[config.mk]
export PLATFORM = ihp-sg13g2
export DESIGN_NAME = branch_ctrl
export DESIGN_NICKNAME = d
export VERILOG_FILES = /design/src/rtl/branch_ctrl.sv
export SDC_FILE = /design/constraint.sdc
export NUM_CORES = 1
export LEC_CHECK = 0
export BUFFER_PORTS_ARGS = -buffer_cell sg13g2_buf_1
export CAP_MARGIN = 20
export CORE_MARGIN = 20
export CORE_UTILIZATION = 52
export DETAILED_ROUTE_END_ITERATION = 6
export MAX_ROUTING_LAYER = Metal4
export PLACE_DENSITY = 0.89
export SYNTH_ARGS = -nofsm -noshare
export SYNTH_HDL_FRONTEND = slang
export SYNTH_SLANG_ARGS = --single-unit
[constraint.sdc]
create_clock -name clk -period 1.6 [get_ports clk]
set_input_delay 0 -clock clk [delete_from_list [all_inputs] [get_ports clk]]
set_output_delay 0 -clock clk [all_outputs]
set_load 0.05 [all_outputs]
[src/rtl/branch_ctrl.sv]
// Branch resolution controller: evaluates one conditional branch at a time, redirects fetch, then flushes.
// Optional BRANCH_PREDICT_EN adds in_pred_taken/mispredict and redirects only on mispredict.
module branch_ctrl #(
    parameter int OP_W         = 6,
    parameter int FLUSH_CYCLES = 2
) (
    input  logic            clk,
    input  logic            rst,
    input  logic            in_valid,
    output logic            in_ready,
    input  logic [OP_W-1:0] in_op,
    input  logic [31:0]     in_pc,
    input  logic [31:0]     in_imm,
    input  logic [31:0]     in_rs1_data,
    input  logic [31:0]     in_rs2_data,
`ifdef BRANCH_PREDICT_EN
    input  logic            in_pred_taken,
    output logic            mispredict,
`endif
    output logic            redirect_valid,
    output logic [31:0]     redirect_pc,
    input  logic            redirect_ack,
    output logic            flush,
    output logic            resolved_valid,
    output logic            resolved_taken,
    output logic            misalign
);

    localparam logic [OP_W-1:0] OP_BEQ  = OP_W'(1);
    localparam logic [OP_W-1:0] OP_BNE  = OP_W'(2);
    localparam logic [OP_W-1:0] OP_BLT  = OP_W'(3);
    localparam logic [OP_W-1:0] OP_BGE  = OP_W'(4);
    localparam logic [OP_W-1:0] OP_BLTU = OP_W'(5);
    localparam logic [OP_W-1:0] OP_BGEU = OP_W'(6);

    typedef enum logic [1:0] {
        S_IDLE,
        S_EVAL,
        S_REDIRECT,
        S_FLUSH
    } state_t;

    state_t          r_state;
    state_t          w_next_state;
    logic [OP_W-1:0] r_op;
    logic [31:0]     r_pc;
    logic [30:0]     r_imm;
    logic [31:0]     r_x;
    logic [31:0]     r_y;
    logic [31:0]     r_redir_pc;
    logic [3:0]      r_cnt;

    logic            w_accept;
    logic            w_taken;
    logic [31:0]     w_target;
    logic            w_misalign;
    logic            w_do_redirect;
    logic [31:0]     w_redir_target;
    logic            w_unused_imm_msb;

    assign w_unused_imm_msb = in_imm[31];
    assign w_accept         = in_valid && in_ready;

    always_comb begin
        w_taken = 1'b0;
        case (r_op)
            OP_BEQ:  w_taken = (r_x == r_y);
            OP_BNE:  w_taken = (r_x != r_y);
            OP_BLT:  w_taken = ($signed(r_x) <  $signed(r_y));
            OP_BGE:  w_taken = ($signed(r_x) >= $signed(r_y));
            OP_BLTU: w_taken = (r_x <  r_y);
            OP_BGEU: w_taken = (r_x >= r_y);
            default: w_taken = 1'b0;
        endcase
    end

    assign w_target   = r_pc + {r_imm, 1'b0};
    assign w_misalign = w_taken && (w_target[1:0] != 2'b00);

`ifdef BRANCH_PREDICT_EN
    logic r_pred;

    // Fall-through recovery goes to pc+4, which is always aligned.
    always_comb begin
        w_do_redirect  = 1'b0;
        w_redir_target = w_target;
        if (r_pred && !w_taken) begin
            w_do_redirect  = 1'b1;
            w_redir_target = r_pc + 32'd4;
        end else if (!r_pred && w_taken && !w_misalign) begin
            w_do_redirect  = 1'b1;
        end
    end

    assign mispredict = (r_state == S_EVAL) && (r_pred != w_taken);

    always_ff @(posedge clk) begin
        if (rst)
            r_pred <= 1'b0;
        else if (w_accept)
            r_pred <= in_pred_taken;
    end
`else
    assign w_do_redirect  = w_taken && !w_misalign;
    assign w_redir_target = w_target;
`endif

    always_comb begin
        w_next_state = r_state;
        case (r_state)
            S_IDLE:     if (w_accept) w_next_state = S_EVAL;
            S_EVAL:     w_next_state = w_do_redirect ? S_REDIRECT : S_IDLE;
            S_REDIRECT: if (redirect_ack) w_next_state = S_FLUSH;
            S_FLUSH:    if (r_cnt == 4'd1) w_next_state = S_IDLE;
            default:    w_next_state = S_IDLE;
        endcase
    end

    assign in_ready       = (r_state == S_IDLE) && !rst;
    assign resolved_valid = (r_state == S_EVAL);
    assign resolved_taken = (r_state == S_EVAL) && w_taken;
    assign misalign       = (r_state == S_EVAL) && w_misalign;
    assign redirect_valid = (r_state == S_REDIRECT);
    assign redirect_pc    = (r_state == S_REDIRECT) ? r_redir_pc : 32'd0;
    assign flush          = (r_state == S_FLUSH);

    always_ff @(posedge clk) begin
        if (rst) begin
            r_state    <= S_IDLE;
            r_op       <= '0;
            r_pc       <= '0;
            r_imm      <= '0;
            r_x        <= '0;
            r_y        <= '0;
            r_redir_pc <= '0;
            r_cnt      <= '0;
        end else begin
            r_state <= w_next_state;
            if (w_accept) begin
                r_op  <= in_op;
                r_pc  <= in_pc;
                r_imm <= in_imm[30:0];
                r_x   <= in_rs1_data;
                r_y   <= in_rs2_data;
            end
            if (r_state == S_EVAL)
                r_redir_pc <= w_redir_target;
            // Counter holds the flush cycles still to go, including the current one.
            if (r_state == S_REDIRECT && redirect_ack)
                r_cnt <= 4'(FLUSH_CYCLES);
            else if (r_state == S_FLUSH)
                r_cnt <= r_cnt - 4'd1;
        end
    end

endmodule

# Word-level counts from Yosys, hierarchy flattened
# Index checks and enable logic that the tools add are counted.
# Widths: inputs -> output; s select.
word_totals:
  latch_bits: 0
  ram_bits: 0
  rom_bits: 0
  memories: 0
  output_inout_bits: 38
  reg_bits: 171
op_classes:
  div: 0
  n_shift: 0
  n_lt_le_gt_ge: 4
  n_eq_ne: 15
  mul: 0
  bitwise: 0
  reduce_logical: 14
  muxes: 9
  addsub: 2
ops:
  columns: ["op", "n"]
  rows:
  - ["$ge 32x32->1", 2]
  - ["$lt 32x32->1", 2]
  - ["$add 32x32->32", 1]
  - ["$eq 32x32->1", 1]
  - ["$mux 32", 1]
  - ["$ne 32x32->1", 1]
  - ["$eq 6x3->1 const B", 3]
  - ["$eq 6x2->1 const B", 2]
  - ["$mux 2", 6]
  - ["$pmux 2 s4", 1]
  - ["$logic_and 1x1->1", 7]
  - ["$eq 6x1->1 const B", 1]
  - ["$pmux 1 s6", 1]
  - ["$eq 2x2->1 const B", 2]
  - ["$eq 4x1->1 const B", 1]
  - ["$ne 2x1->1 const B", 2]
  - ["$reduce_bool 2->1", 2]
  - ["$sub 4x1->4 const B", 1]
  - ["$reduce_and 3->1", 1]
  - ["$eq 2x1->1 const B", 1]
  - ["$logic_not 1->1", 2]
  - ["$logic_not 2->1", 1]
  - ["$ne 2x2->1 const B", 1]
  - ["$reduce_or 2->1", 1]

# Longest topological paths before layout
# Gate-level depths: netlist of run 1.
logic_depth:
  depth_word: 7
  mapped_depth: 13

# Least setup slack after synthesis of run 1
# Ideal clock, no wire load.
synth_timing:
  kind: "register to register"
  startpoint: "register r_pc[9]"
  endpoint: "register r_redir_pc[25]"
  path_stages_with_launch: 14
  n_path_buf: 3
  path_slack_ns: -0.138
  setup_ns: 0.122
  period_less_slack_ns: 1.738
  arrival_time_ns: 1.616
  path_cell_list: "dfrbpq_1 -> buf_8 -> or2_1 -> buf_4 -> a221oi_1 -> a21oi_2 -> a221oi_1 -> a221oi_1 -> or4_1 -> buf_4 -> a221oi_1 -> nor2_1 -> mux2_1 -> o21ai_1"
synth_between:
  elab_chain_len: 1
synth_lines:
  columns: ["element", "line_no", "source"]
  rows:
  - ["from (decl)", "46", "logic [31:0] r_pc;"]
  - ["from (signal assigned)", "141", "r_pc <= in_pc;"]
  - ["$add 32x32->32", "77", "assign w_target = r_pc + {r_imm, 1'b0};"]
  - ["to (signal assigned)", "147", "r_redir_pc <= w_redir_target;"]
  - ["to (decl)", "50", "logic [31:0] r_redir_pc;"]
# No other way between the ends.
# A chain may end at the register's enable or synchronous reset.

# Worst setup path after layout of run 1
layout_timing:
  startpoint: "register r_x[16]"
  endpoint: "output misalign"
layout_between:
  elab_chain_len: 4
  word_cells_on_any_way: 9
  classes_between: "order compare: 4; eq/ne: 2; mux: 1; reduce/logical: 2"
layout_lines:
  columns: ["element", "line_no", "source"]
  rows:
  - ["from (decl)", "48", "logic [31:0] r_x;"]
  - ["from (signal assigned)", "143", "r_x <= in_rs1_data;"]
  - ["$ge 32x32->1, or another cell as far along", "72", "OP_BGEU: w_taken = (r_x >= r_y);"]
  - ["$pmux 1 s6 (*)", "66", "case (r_op)"]
  - ["$logic_and 1x1->1 (*)", "78", "assign w_misalign = w_taken && (w_target[1:0] != 2'b00);"]
  - ["$logic_and 1x1->1 (*)", "122", "assign misalign = (r_state == S_EVAL) && w_misalign;"]
  - ["to (decl)", "26", "output logic misalign"]
# Every way passes the cells marked *; elsewhere a longest branch is shown, timed or not.

==> results of run 1 <==
## sequential cells by signal (all words and copies together), names as in the netlist
name / flops
r_y: 32
r_pc: 32
r_cnt: 4
r_redir_pc: 32
r_x: 32
r_op: 6
r_imm: 31
r_state: 2
## critical path, delay by kind of cell (launching register included)
kind	cells	cell delay (ns)
xor gates and xnor gates	1	0.16
AOI/OAI and AO/OA	4	0.38
buffers and inverters	2	0.23
muxes	1	0.20
DFF	1	0.21
and+or+nand+nor	5	0.72
## layout make-up
class	instances	area [sq um]
multi-input combinational	992	9440
sequential	171	8400
fill	1351	7900
timing repair buffer	670	6300
clock buffer	49	1500
tie	171	1240
inverter	33	183
clock inverter	11	59.9
## report_power, final
part / switching, mW / internal (mW) / total, mW
sequential: 0.171 / 6.15 / 6.32
clock: 1.57 / 2.99 / 4.56
combinational: 1.01 / 0.805 / 1.81
## stage by stage
step	hold WS (ns)	TNS [ns]	cells	area, sq um
floorplan	0.0956	-0.263	1461	19900
global placement	0.153	-1.58	1860	22800
detailed placement	0.160	-2.94	1860	22800
CTS	0.127	-3.32	2103	27000
global route	0.135	-11.16	2097	27100
finish	0.163	-9.03	2097	27100
## cell usage after synthesis
master	n
nor3_1	53
a22oi_1	9
mux2_1	6
tiehi	1
and3_1	1
inv_2	1
dlygate4sd2_1	1
nand3b_1	10
or2_1	13
nand2_1	298
nand2b_1	46
buf_8	7
buf_2	8
nor2_2	1
nor2_1	63
o21ai_1	167
nand3_1	17
a21oi_1	50
or3_1	5
or4_1	4
xor2_1	24
or2_2	4
a21o_1	35
and2_1	53
buf_4	8
buf_1	70
nor2b_1	34
a221oi_1	20
nor3_2	1
a21oi_2	1
and4_1	3
inv_1	32
dfrbpq_1	171
nand4_1	20
nor4_1	11
xnor2_1	43
## metal layers
metal   vias to the layer above  share of wire [%]  GRT usage [%]
Metal1                     5899                  -              -
Metal2                     6003                 47           40.1
Metal3                     1321                 34           18.1
Metal4                        0                 18           6.37
Metal5                        -                  0              -
## kinds of logic after synthesis
kind of cell	synth area share [%]
other	0.0390
buffers and inverters	5.68
and+or+nand+nor	28.4
DFF	45.0
AOI/OAI and AO/OA	15.1
xor gates and xnor gates	5.22
muxes	0.584
## final timing paths
| path | startpoint | slack, ns | to |
|---|---|---|---|
| max | r_x[16] | -0.69 | misalign |
| min | in_imm[10] | 0.16 | r_imm[10] |
| max reg2reg | r_imm[1] | -0.46 | r_redir_pc[25] |
| min reg2reg | r_redir_pc[5] | 0.29 | r_redir_pc[5] |
## repair_timing
action                                  CTS  global route
gates cloned                              0             0
endpoints found under the setup margin   22            55
hold buffers                            136             0
pin swaps                                95            49
setup buffers                            50            16
resized for setup                        38            36
hold endpoints to repair                143             0
==> summary.md, run 1 <==
| Metric | Value |
|---|---|
| DR vias | approximately 13,000 |
| Post-route DRC | 0 |
| Total global-route track usage | about a fifth |
| Initial DRT Pass Iterations | 7 |
| Most common cell after layout, fill and taps aside | buf_1 |
| Reg2Reg Depth | 13 |
| Final Setup Violations | 27 |
| Clock transition at path regs | 0.04 ns |
| Place WS | -0.229 ns |
| Crit path DAT | roughly 2.3 ns |
| CTS root buffer | buf_8 |
| Core Util, Final | 77.5% |
| Worst Skew | 0.0117 ns |
| Pwr dens | 468 nW/um^2 |
| Peak VDD IR | 8.50 mV |
| Crit path max fanout | 3 |
| Routed wl Metal4 | roughly 11,000 um |
| GRT Residual Overflow | 0 |
| Post-synthesis sequential area ratio | 45.0% |
| Status | finished, violations left |
| Average wire per standard cell | 29.6 um |
| CTS tree | done |
| Crit. End Element | primary output |
| Ports | about 180 |
| Core area | around 35,000 sq um |
| Gate Count Post-Synth | 1,291 |
| Final wirelength | 62,100 um |
| Number of global-route vias before repair | 12,645 |
| Hold Crit Depth | 4 |
| Final worst path period share | 143% |
| Final ANT Viol Nets | 0 |
| Worst slew margin | 88.8% |
| Crit path cell chain | xnor2_1 > nand3b_1 > nor4_2 > and4_1 > nand2_2 > a21oi_2 > a221oi_1 > a22oi_1 > mux2_1 > o21ai_1 > buf_4 > nor2_2 > buf_8 |
| Largest net degree at the start of global routing | 17 |
| Final Wtd Congestion | slightly below 0.7 |
| Max Fclk | around 0.44 GHz |
| Final net count | 2,226 |
| DRT iter0 DRCs | 1,403 |
| Area share of the leading cell type in the synthesized netlist | 45.0% |
| Post-synth cell types | 36 |
| Dominant cell type by area after synthesis | dfrbpq_1 |
| Synth Register Bits | 171 |
| Slew Viols, Final | 0 |
| Pwr Total | 12.7 mW |
| Synthesized area | 18,600 sq um |
| Die width | approximately 230 um |
| Crit path required time | roughly 1.6 ns |
| Synth area leaders | dfrbpq_1, nand2_1, o21ai_1, xnor2_1, buf_1 |
| Htree depth | 5 |
| Commonest cells after routing, fill and taps aside | buf_1, nand2_1, tiehi, o21ai_1, dfrbpq_1 |
| Failing checks | max-fanout violations, negative setup slack |
| Initial Util | between 50% and 60% |
| YS warnings | 1 |
| Via/cell ratio | 6.31 |
| N_diodes | 0 |
| Metal2 Routed Length | 29,400 um |
| Setup ws final | -0.693 ns |
| Worst Max-Slew Pin Slew | 0.280 ns |
| First-pass GRT wire length | 91,300 um |
| RSZ-0062 raised after global routing | yes |
| Skew-Pair Late Insertion Delay | 0.38 ns |
| Die Ht | approximately 230 um |
| Critical-path top delay cell | and4_1 |
| Taps Inserted | 0 |
| Critical Setup Path Class | flop to primary output |
| Metal3 wire len | 21,200 um |
| Pins over their fanout limit | 1 |
| I/O Buffers | 174 |
| Share of post-route cells with drive strength above 1 | between 7 and 8% |
| Slowest stage delay, CP | 0.24 ns |
| MaxCap Viol Count | 0 |
| Layout area overhead | 45.6% |
| Final Critical Period | between 2 and 2.5 ns |
| Tightest Hold Check Type | primary input to flop |
| CTS Buf Count | 49 |
| Die area | 52,600 sq um |
| Leak | 724 nW |
| Final Hold Viols | 0 |
| Crit path launch type | flop |
| Detailed placement HPWL | 34,600 um |
| Avg Cell Area, Syn | 14.4 sq um |
| Num Clock Sinks | approximately 170 |
| FP Rows | 49 |
| Max Root-Sink Buffers | 3 |
| Initial antenna violation count | 0 |
Power figures use the tool's default switching activity.
==> inputs of run 2 (changes only) <==
Settings changed: ABC_AREA set to 1, CORE_UTILIZATION 52 to 55, PLACE_DENSITY 0.89 to 0.91.
Clock period 1.6 ns to 2.8 ns, I/O delays scaled along.
==> summary.md, run 2 <==
| Metric | Value |
|---|---|
| Htree depth | 5 |
| Final instance area | 23,500 sq um |
| Num Clock Sinks | roughly 170 |
| Crit path launch type | flop |
| Failing checks | max-fanout violations |
| GRT Residual Overflow | 0 |
| DR vias | ~10,000 |
| Worst Max-Slew Pin Slew | 0.392 ns |
| Largest net degree at the start of global routing | 17 |
| Ports | 176 |
| Final net count | 1,893 |
| Initial DRT Pass Iterations | 5 |
| Crit path DAT | 2.53 ns |
| Register area | 8380 sq um |
| Skew-Pair Late Insertion Delay | between 0.3 and 0.4 ns |
| Tightest Hold Check Type | primary input to flop |
| DRT iter0 DRCs | 892 |
| Dominant cell type by area after synthesis | dfrbpq_1 |
| Crit. End Element | primary output |
| Initial Util | ~57% |
| Final setup TNS | 0 ns |
| Core area | 29,900 sq um |
| Synthesized area | 17,100 sq um |
| Post-route DRC | 0 |
| Total global-route track usage | roughly 17% |
| Share of post-route cells with drive strength above 1 | 6.97% |
| I/O Buffers | between 150 and 200 |
| Hold endpoint | r_pc[13] |
| Initial antenna violation count | 0 |
| Max Root-Sink Buffers | 3 |
| Peak VDD IR | 4.96 mV |
| Leak | between 600 and 700 nW |
| Via/cell ratio | 5.78 |
| Slowest stage delay, CP | ~0.17 ns |
| CTS root buffer | buf_8 |
| Hold Crit Start | in_pc[13] |
| Post-synth cell types | 30 |
| Layout area overhead | 37.8% |
| Final ANT Viol Nets | 0 |
| Commonest cells after routing, fill and taps aside | buf_1, inv_1, o21ai_1, dfrbpq_1, tiehi |
| Crit path cell chain | inv_1 > nor2_1 > a21oi_1 > and2_1 > nand3_1 > nor3_2 > nor2b_1 > o21ai_1 > a21oi_1 > o21ai_1 > a21oi_1 > nand2_1 > nand4_1 > o21ai_1 > o21ai_1 > a21oi_1 > nor4_2 > nor2b_1 > buf_2 |
| Worst slew margin | 84.4% |
| Critical-path top delay cell | nor2b_1 |
| # Post-CTS Setup Buffers | 0 |
| Final Hold Viols | 0 |
| CTS tree | done |
| Average wire per standard cell | approximately 25 um |
| Footprint of the multi-input gates | 7180 sq um |
| Avg Cell Area, Syn | roughly 14 sq um |
| Synth Register Bits | 171 |
| Detailed placement HPWL | about 28,000 um |
| YS warnings | 1 |
| Critical Setup Path Class | flop to primary output |
| Setup ws final | 0.266 ns |
| Synth area leaders | dfrbpq_1, o21ai_1, a21oi_1, inv_1, nand3_1 |
| Worst Setup SP | r_y[10] |
| Reg2Reg Depth | 35 |
| Status | finished, violations left |
| Delay-heaviest family, CP | simple AND/OR/NAND/NOR gates |
| Pins over their fanout limit | 1 |
| DP Area | 19,700 sq um |
| Crit path max fanout | 4 |
| Place WS | 0.364 ns |
| Die area | 46,700 sq um |
| Final wirelength | 43,600 um |
| Taps Inserted | 0 |
| Flop-to-flop setup slack | 0.32 ns |
| Most frequent cells after synthesis | o21ai_1, inv_1, dfrbpq_1 |
| Core Util, Final | just under 80% |
| Die width | approximately 220 um |
| Reg-to-reg endpoint | r_redir_pc[31] |
| Final Setup Violations | 0 |
| Number of global-route vias before repair | 9,965 |
| Top_reg_cell synth | dfrbpq_1 |
| Max Fclk | ~0.39 GHz |
| Area share of the leading cell type in the synthesized netlist | 49.1% |
| First-pass GRT wire length | slightly below 70,000 um |
| Filler cell count | around 1,100 |
| Most numerous cell in the Yosys netlist | o21ai_1 |
| MaxCap Viol Count | 0 |
| Worst Skew | 0.0135 ns |
| RSZ-0062 raised after global routing | no |
| Final Wtd Congestion | 0.705 |
| Post-synthesis sequential area ratio | 49.1% |
| Die Ht | roughly 220 um |
| CTS Buf Count | 49 |
| Clock transition at path regs | about 0.030 ns |
| FP Rows | 45 |
| CP bufs+invs | 2 |
| Final worst path period share | 90.5% |
| Gate Count Post-Synth | 1,196 |
| Most common cell after layout, fill and taps aside | buf_1 |
| Pwr Total | 6.98 mW |
| Hold Crit Depth | 4 |
| Slew Viols, Final | 0 |
| Worst r2r src | r_pc[1] |
| N_diodes | 0 |
| Pwr dens | 297 nW/um^2 |
| Crit path required time | between 2 and 3 ns |
| Final Critical Period | roughly 2.5 ns |
[run 2: worst max path at each step]
stage,depth (start not counted),endpoint
6_report,19,misalign
3_3_place_gp,35,r_redir_pc[30]
4_1_cts,19,misalign
2_1_floorplan,18,misalign
5_1_grt,19,misalign
3_5_place_dp,35,r_redir_pc[31]
[run 2: final cells by class]
type	count	area share, %
Clock buffer	49	6.40
Clock inverter	11	0.255
Inverter	185	4.37
Multi-Input combinational cell	778	30.5
Sequential cell	171	35.6
Tie cell	171	5.28
Timing Repair Buffer	399	17.6
[run 2: worst reg2reg max path: cells and delay by family (launching register included)]
family	cells	stage delay, ns
simple gates	33	1.95
compound gates	2	0.22
flops	1	0.21
[run 2: where the power goes]
part,switching (mW),internal [mW],total (mW)
sequential,0.0881,3.55,3.64
clock,0.824,1.71,2.53
combinational,0.459,0.353,0.812
total,1.37,5.61,6.98
[run 2: per-layer routing]
metal | vias up | routed length [um] | global-route usage (%)
Metal5 | - | 0 | -
Metal1 | 4999 | - | -
Metal4 | 0 | 3980 | 1.45
Metal2 | 4616 | 23800 | 34.2
Metal3 | 578 | 15800 | 15.7
[run 2: cells by family after synthesis]
logic type	after synthesis	synth area share, %
flip-flops	171	49.1
AO/OA/AOI/OAI	325	17.5
buffers and inverters	246	9.00
other	1	0.0425
AND/OR/NAND/NOR	418	21.4
XOR/XNOR	35	2.98
[run 2: through the flow]
stage / hold slack, ns / instances
finish: 0.164 / 1764
CTS: 0.140 / 1764
floorplan: 0.111 / 1366
global placement: 0.169 / 1568
global route: 0.151 / 1764
detailed placement: 0.170 / 1568
[run 2: what timing repair did]
action | 4_1_cts | 5_1_grt
endpoints found under the setup margin | 0 | 2
resized for setup | 0 | 4
endpoints found under the hold margin | 139 | 0
hold buffers | 136 | 0
==> inputs of run 3 (changes only) <==
Settings changed: CORE_MARGIN 20 to 22, CTS_BUF_LIST set to sg13g2_buf_16.
==> summary.md, run 3 (same netlist as run 2, synthesis figures left out) <==
| Metric | Value |
|---|---|
| Final ANT Viol Nets | 0 |
| Final Hold Viols | 0 |
| Crit path max fanout | 4 |
| N_diodes | 0 |
| Pins over their fanout limit | 1 |
| Flop-to-flop setup slack | between 0.3 and 0.4 ns |
| Skew-Pair Late Insertion Delay | roughly 0.29 ns |
| DR vias | 10,353 |
| Initial antenna violation count | 0 |
| Taps Inserted | 0 |
| Commonest cells after routing, fill and taps aside | buf_1, inv_1, o21ai_1, dfrbpq_1, tiehi |
| Largest net degree at the start of global routing | 17 |
| Dpl cells | 1,566 |
| RSZ-0062 raised after global routing | no |
| Final wirelength | 44,900 um |
| Worst slew margin | roughly nine tenths |
| Final Critical Period | 2.62 ns |
| Initial DRT Pass Iterations | 5 |
| Critical-path top delay cell | nor4_2 |
| Failing checks | max-fanout violations |
| Slew Viols, Final | 0 |
| Crit path cell chain | inv_1 > nor2_1 > a21oi_1 > and2_1 > nand3_1 > nor3_2 > nor2b_1 > o21ai_1 > a21oi_1 > o21ai_1 > a21oi_1 > nand2_1 > nand4_1 > o21ai_1 > o21ai_1 > a21oi_1 > nor4_2 > nor2b_1 > buf_2 |
| I/O Buffers | approximately 170 |
| DRT iter0 DRCs | 826 |
| Non-Filler Instances | 1,761 |
| Final net count | 1,890 |
| Pwr dens | 331 nW/um^2 |
| Critical Setup Path Class | flop to primary output |
| Layout area overhead | 41.7% |
| Reg-to-reg endpoint | r_redir_pc[30] |
| First-pass GRT wire length | 67,700 um |
| Hold slack | 0.0335 ns |
| Most common cell after layout, fill and taps aside | buf_1 |
| Reg2Reg Depth | 35 |
| Share of post-route cells with drive strength above 1 | 6.93% |
| Status | finished, violations left |
| Final Wtd Congestion | 0.700 |
| Final Setup Violations | 0 |
| Max Fclk | ~0.38 GHz |
| Leak | 627 nW |
| Num Clock Sinks | roughly 170 |
| CTS Buf Count | 49 |
| CP bufs+invs | 2 |
| Peak VDD IR | between 7 and 8 mV |
| Final worst path period share | 93.7% |
| Crit path DAT | 2.62 ns |
| Number of global-route vias before repair | ~9,700 |
| CTS root buffer | buf_16 |
| Final setup TNS | 0 ns |
| Footprint of the multi-input gates | 7170 sq um |
| Hold Crit Start | redirect_ack |
| Post-route DRC | 0 |
| Filler cell count | 1,101 |
| Die width | 220 um |
| Hold Crit Depth | 5 |
| Crit path launch type | flop |
| Max Root-Sink Buffers | 3 |
| Register area | 8380 sq um |
| CTS tree | done |
| Worst Max-Slew Pin Slew | ~0.26 ns |
| Slowest stage delay, CP | ~0.25 ns |
| Worst r2r src | r_pc[1] |
| Tightest Hold Check Type | primary input to flop |
| Ports | 176 |
| Crit. End Element | primary output |
| Initial Util | 55.9% |
| MaxCap Viol Count | 0 |
| GRT Residual Overflow | 0 |
| Core area | 30,500 sq um |
| Htree depth | 5 |
| Hold endpoint | r_state[0] |
| Total global-route track usage | 17.0% |
| Detailed placement HPWL | 27,600 um |
| Average wire per standard cell | between 20 and 30 um |
| Die Ht | 220 um |
| Crit path required time | approximately 2.8 ns |
| Delay-heaviest family, CP | simple AND/OR/NAND/NOR gates |
| Worst Skew | 0.00938 ns |
| Die area | 48,500 sq um |
| Via/cell ratio | 5.88 |
| Clock transition at path regs | about 0.02 ns |
| FP Rows | 46 |
==> run 3: how the worst max path moves through the flow <==
stage | from | slack (ns) | end | depth (start not counted)
after detailed placement | r_pc[1] | 0.42 | r_redir_pc[30] | 35
after CTS | r_y[10] | 0.08 | misalign | 19
after floorplan | r_y[10] | 0.28 | misalign | 18
final | r_y[10] | 0.18 | misalign | 19
after global routing | r_y[10] | 0.009 | misalign | 19
after global placement | r_pc[1] | 0.50 | r_redir_pc[31] | 35
==> run 3: worst min-delay path: stages <==
cell and delay, ns:
buf_1 0.05, inv_1 0.05, a21oi_1 0.08, nand2_1 0.04
a21oi_1 0.06
==> run 3: power by group <==
part / total, mW / switching, mW / internal, mW
logic: 0.811 / 0.459 / 0.352
clock network: 3.54 / 0.995 / 2.55
registers: 3.65 / 0.0909 / 3.56
total: 8.00 / 1.54 / 6.45
==> run 3: area by class of cell <==
type                       count  share of cell area [%]
multi-input combinational    778                    29.6
clock inverter                11                   0.248
tie                          171                    5.13
clock buffer                  49                    9.19
timing repair buffer         396                    16.9
sequential                   171                    34.6
inverter                     185                    4.25
==> run 3: metrics by stage <==
stage / worst slack (ns) / power [mW] / utilization, % / area [sq um]
global placement: 0.504 / 4.26 / 64.5 / 19700
floorplan: 0.284 / 4.11 / - / 18300
finish: 0.178 / 8.00 / 79.2 / 24200
global route: 0.00859 / 8.21 / 79.2 / 24200
CTS: 0.0763 / 7.92 / 79.1 / 24200
detailed placement: 0.423 / 4.29 / 64.5 / 19700
==> run 3: routing by layer <==
| metal | GRT usage [%] | up-vias | routed length [um] |
|---|---|---|---|
| Metal5 | - | - | 0 |
| Metal4 | 2.39 | 0 | 5430 |
| Metal3 | 15.1 | 718 | 16100 |
| Metal2 | 34.2 | 4650 | 23300 |
| Metal1 | - | 4985 | - |
==> run 3: repair_timing <==
action                                  in CTS  in global routing
endpoints found under the hold margin      136                  0
resized for setup                            0                  3
setup buffers                                0                  1
hold buffers                               134                  0
endpoints found under the setup margin       0                  2
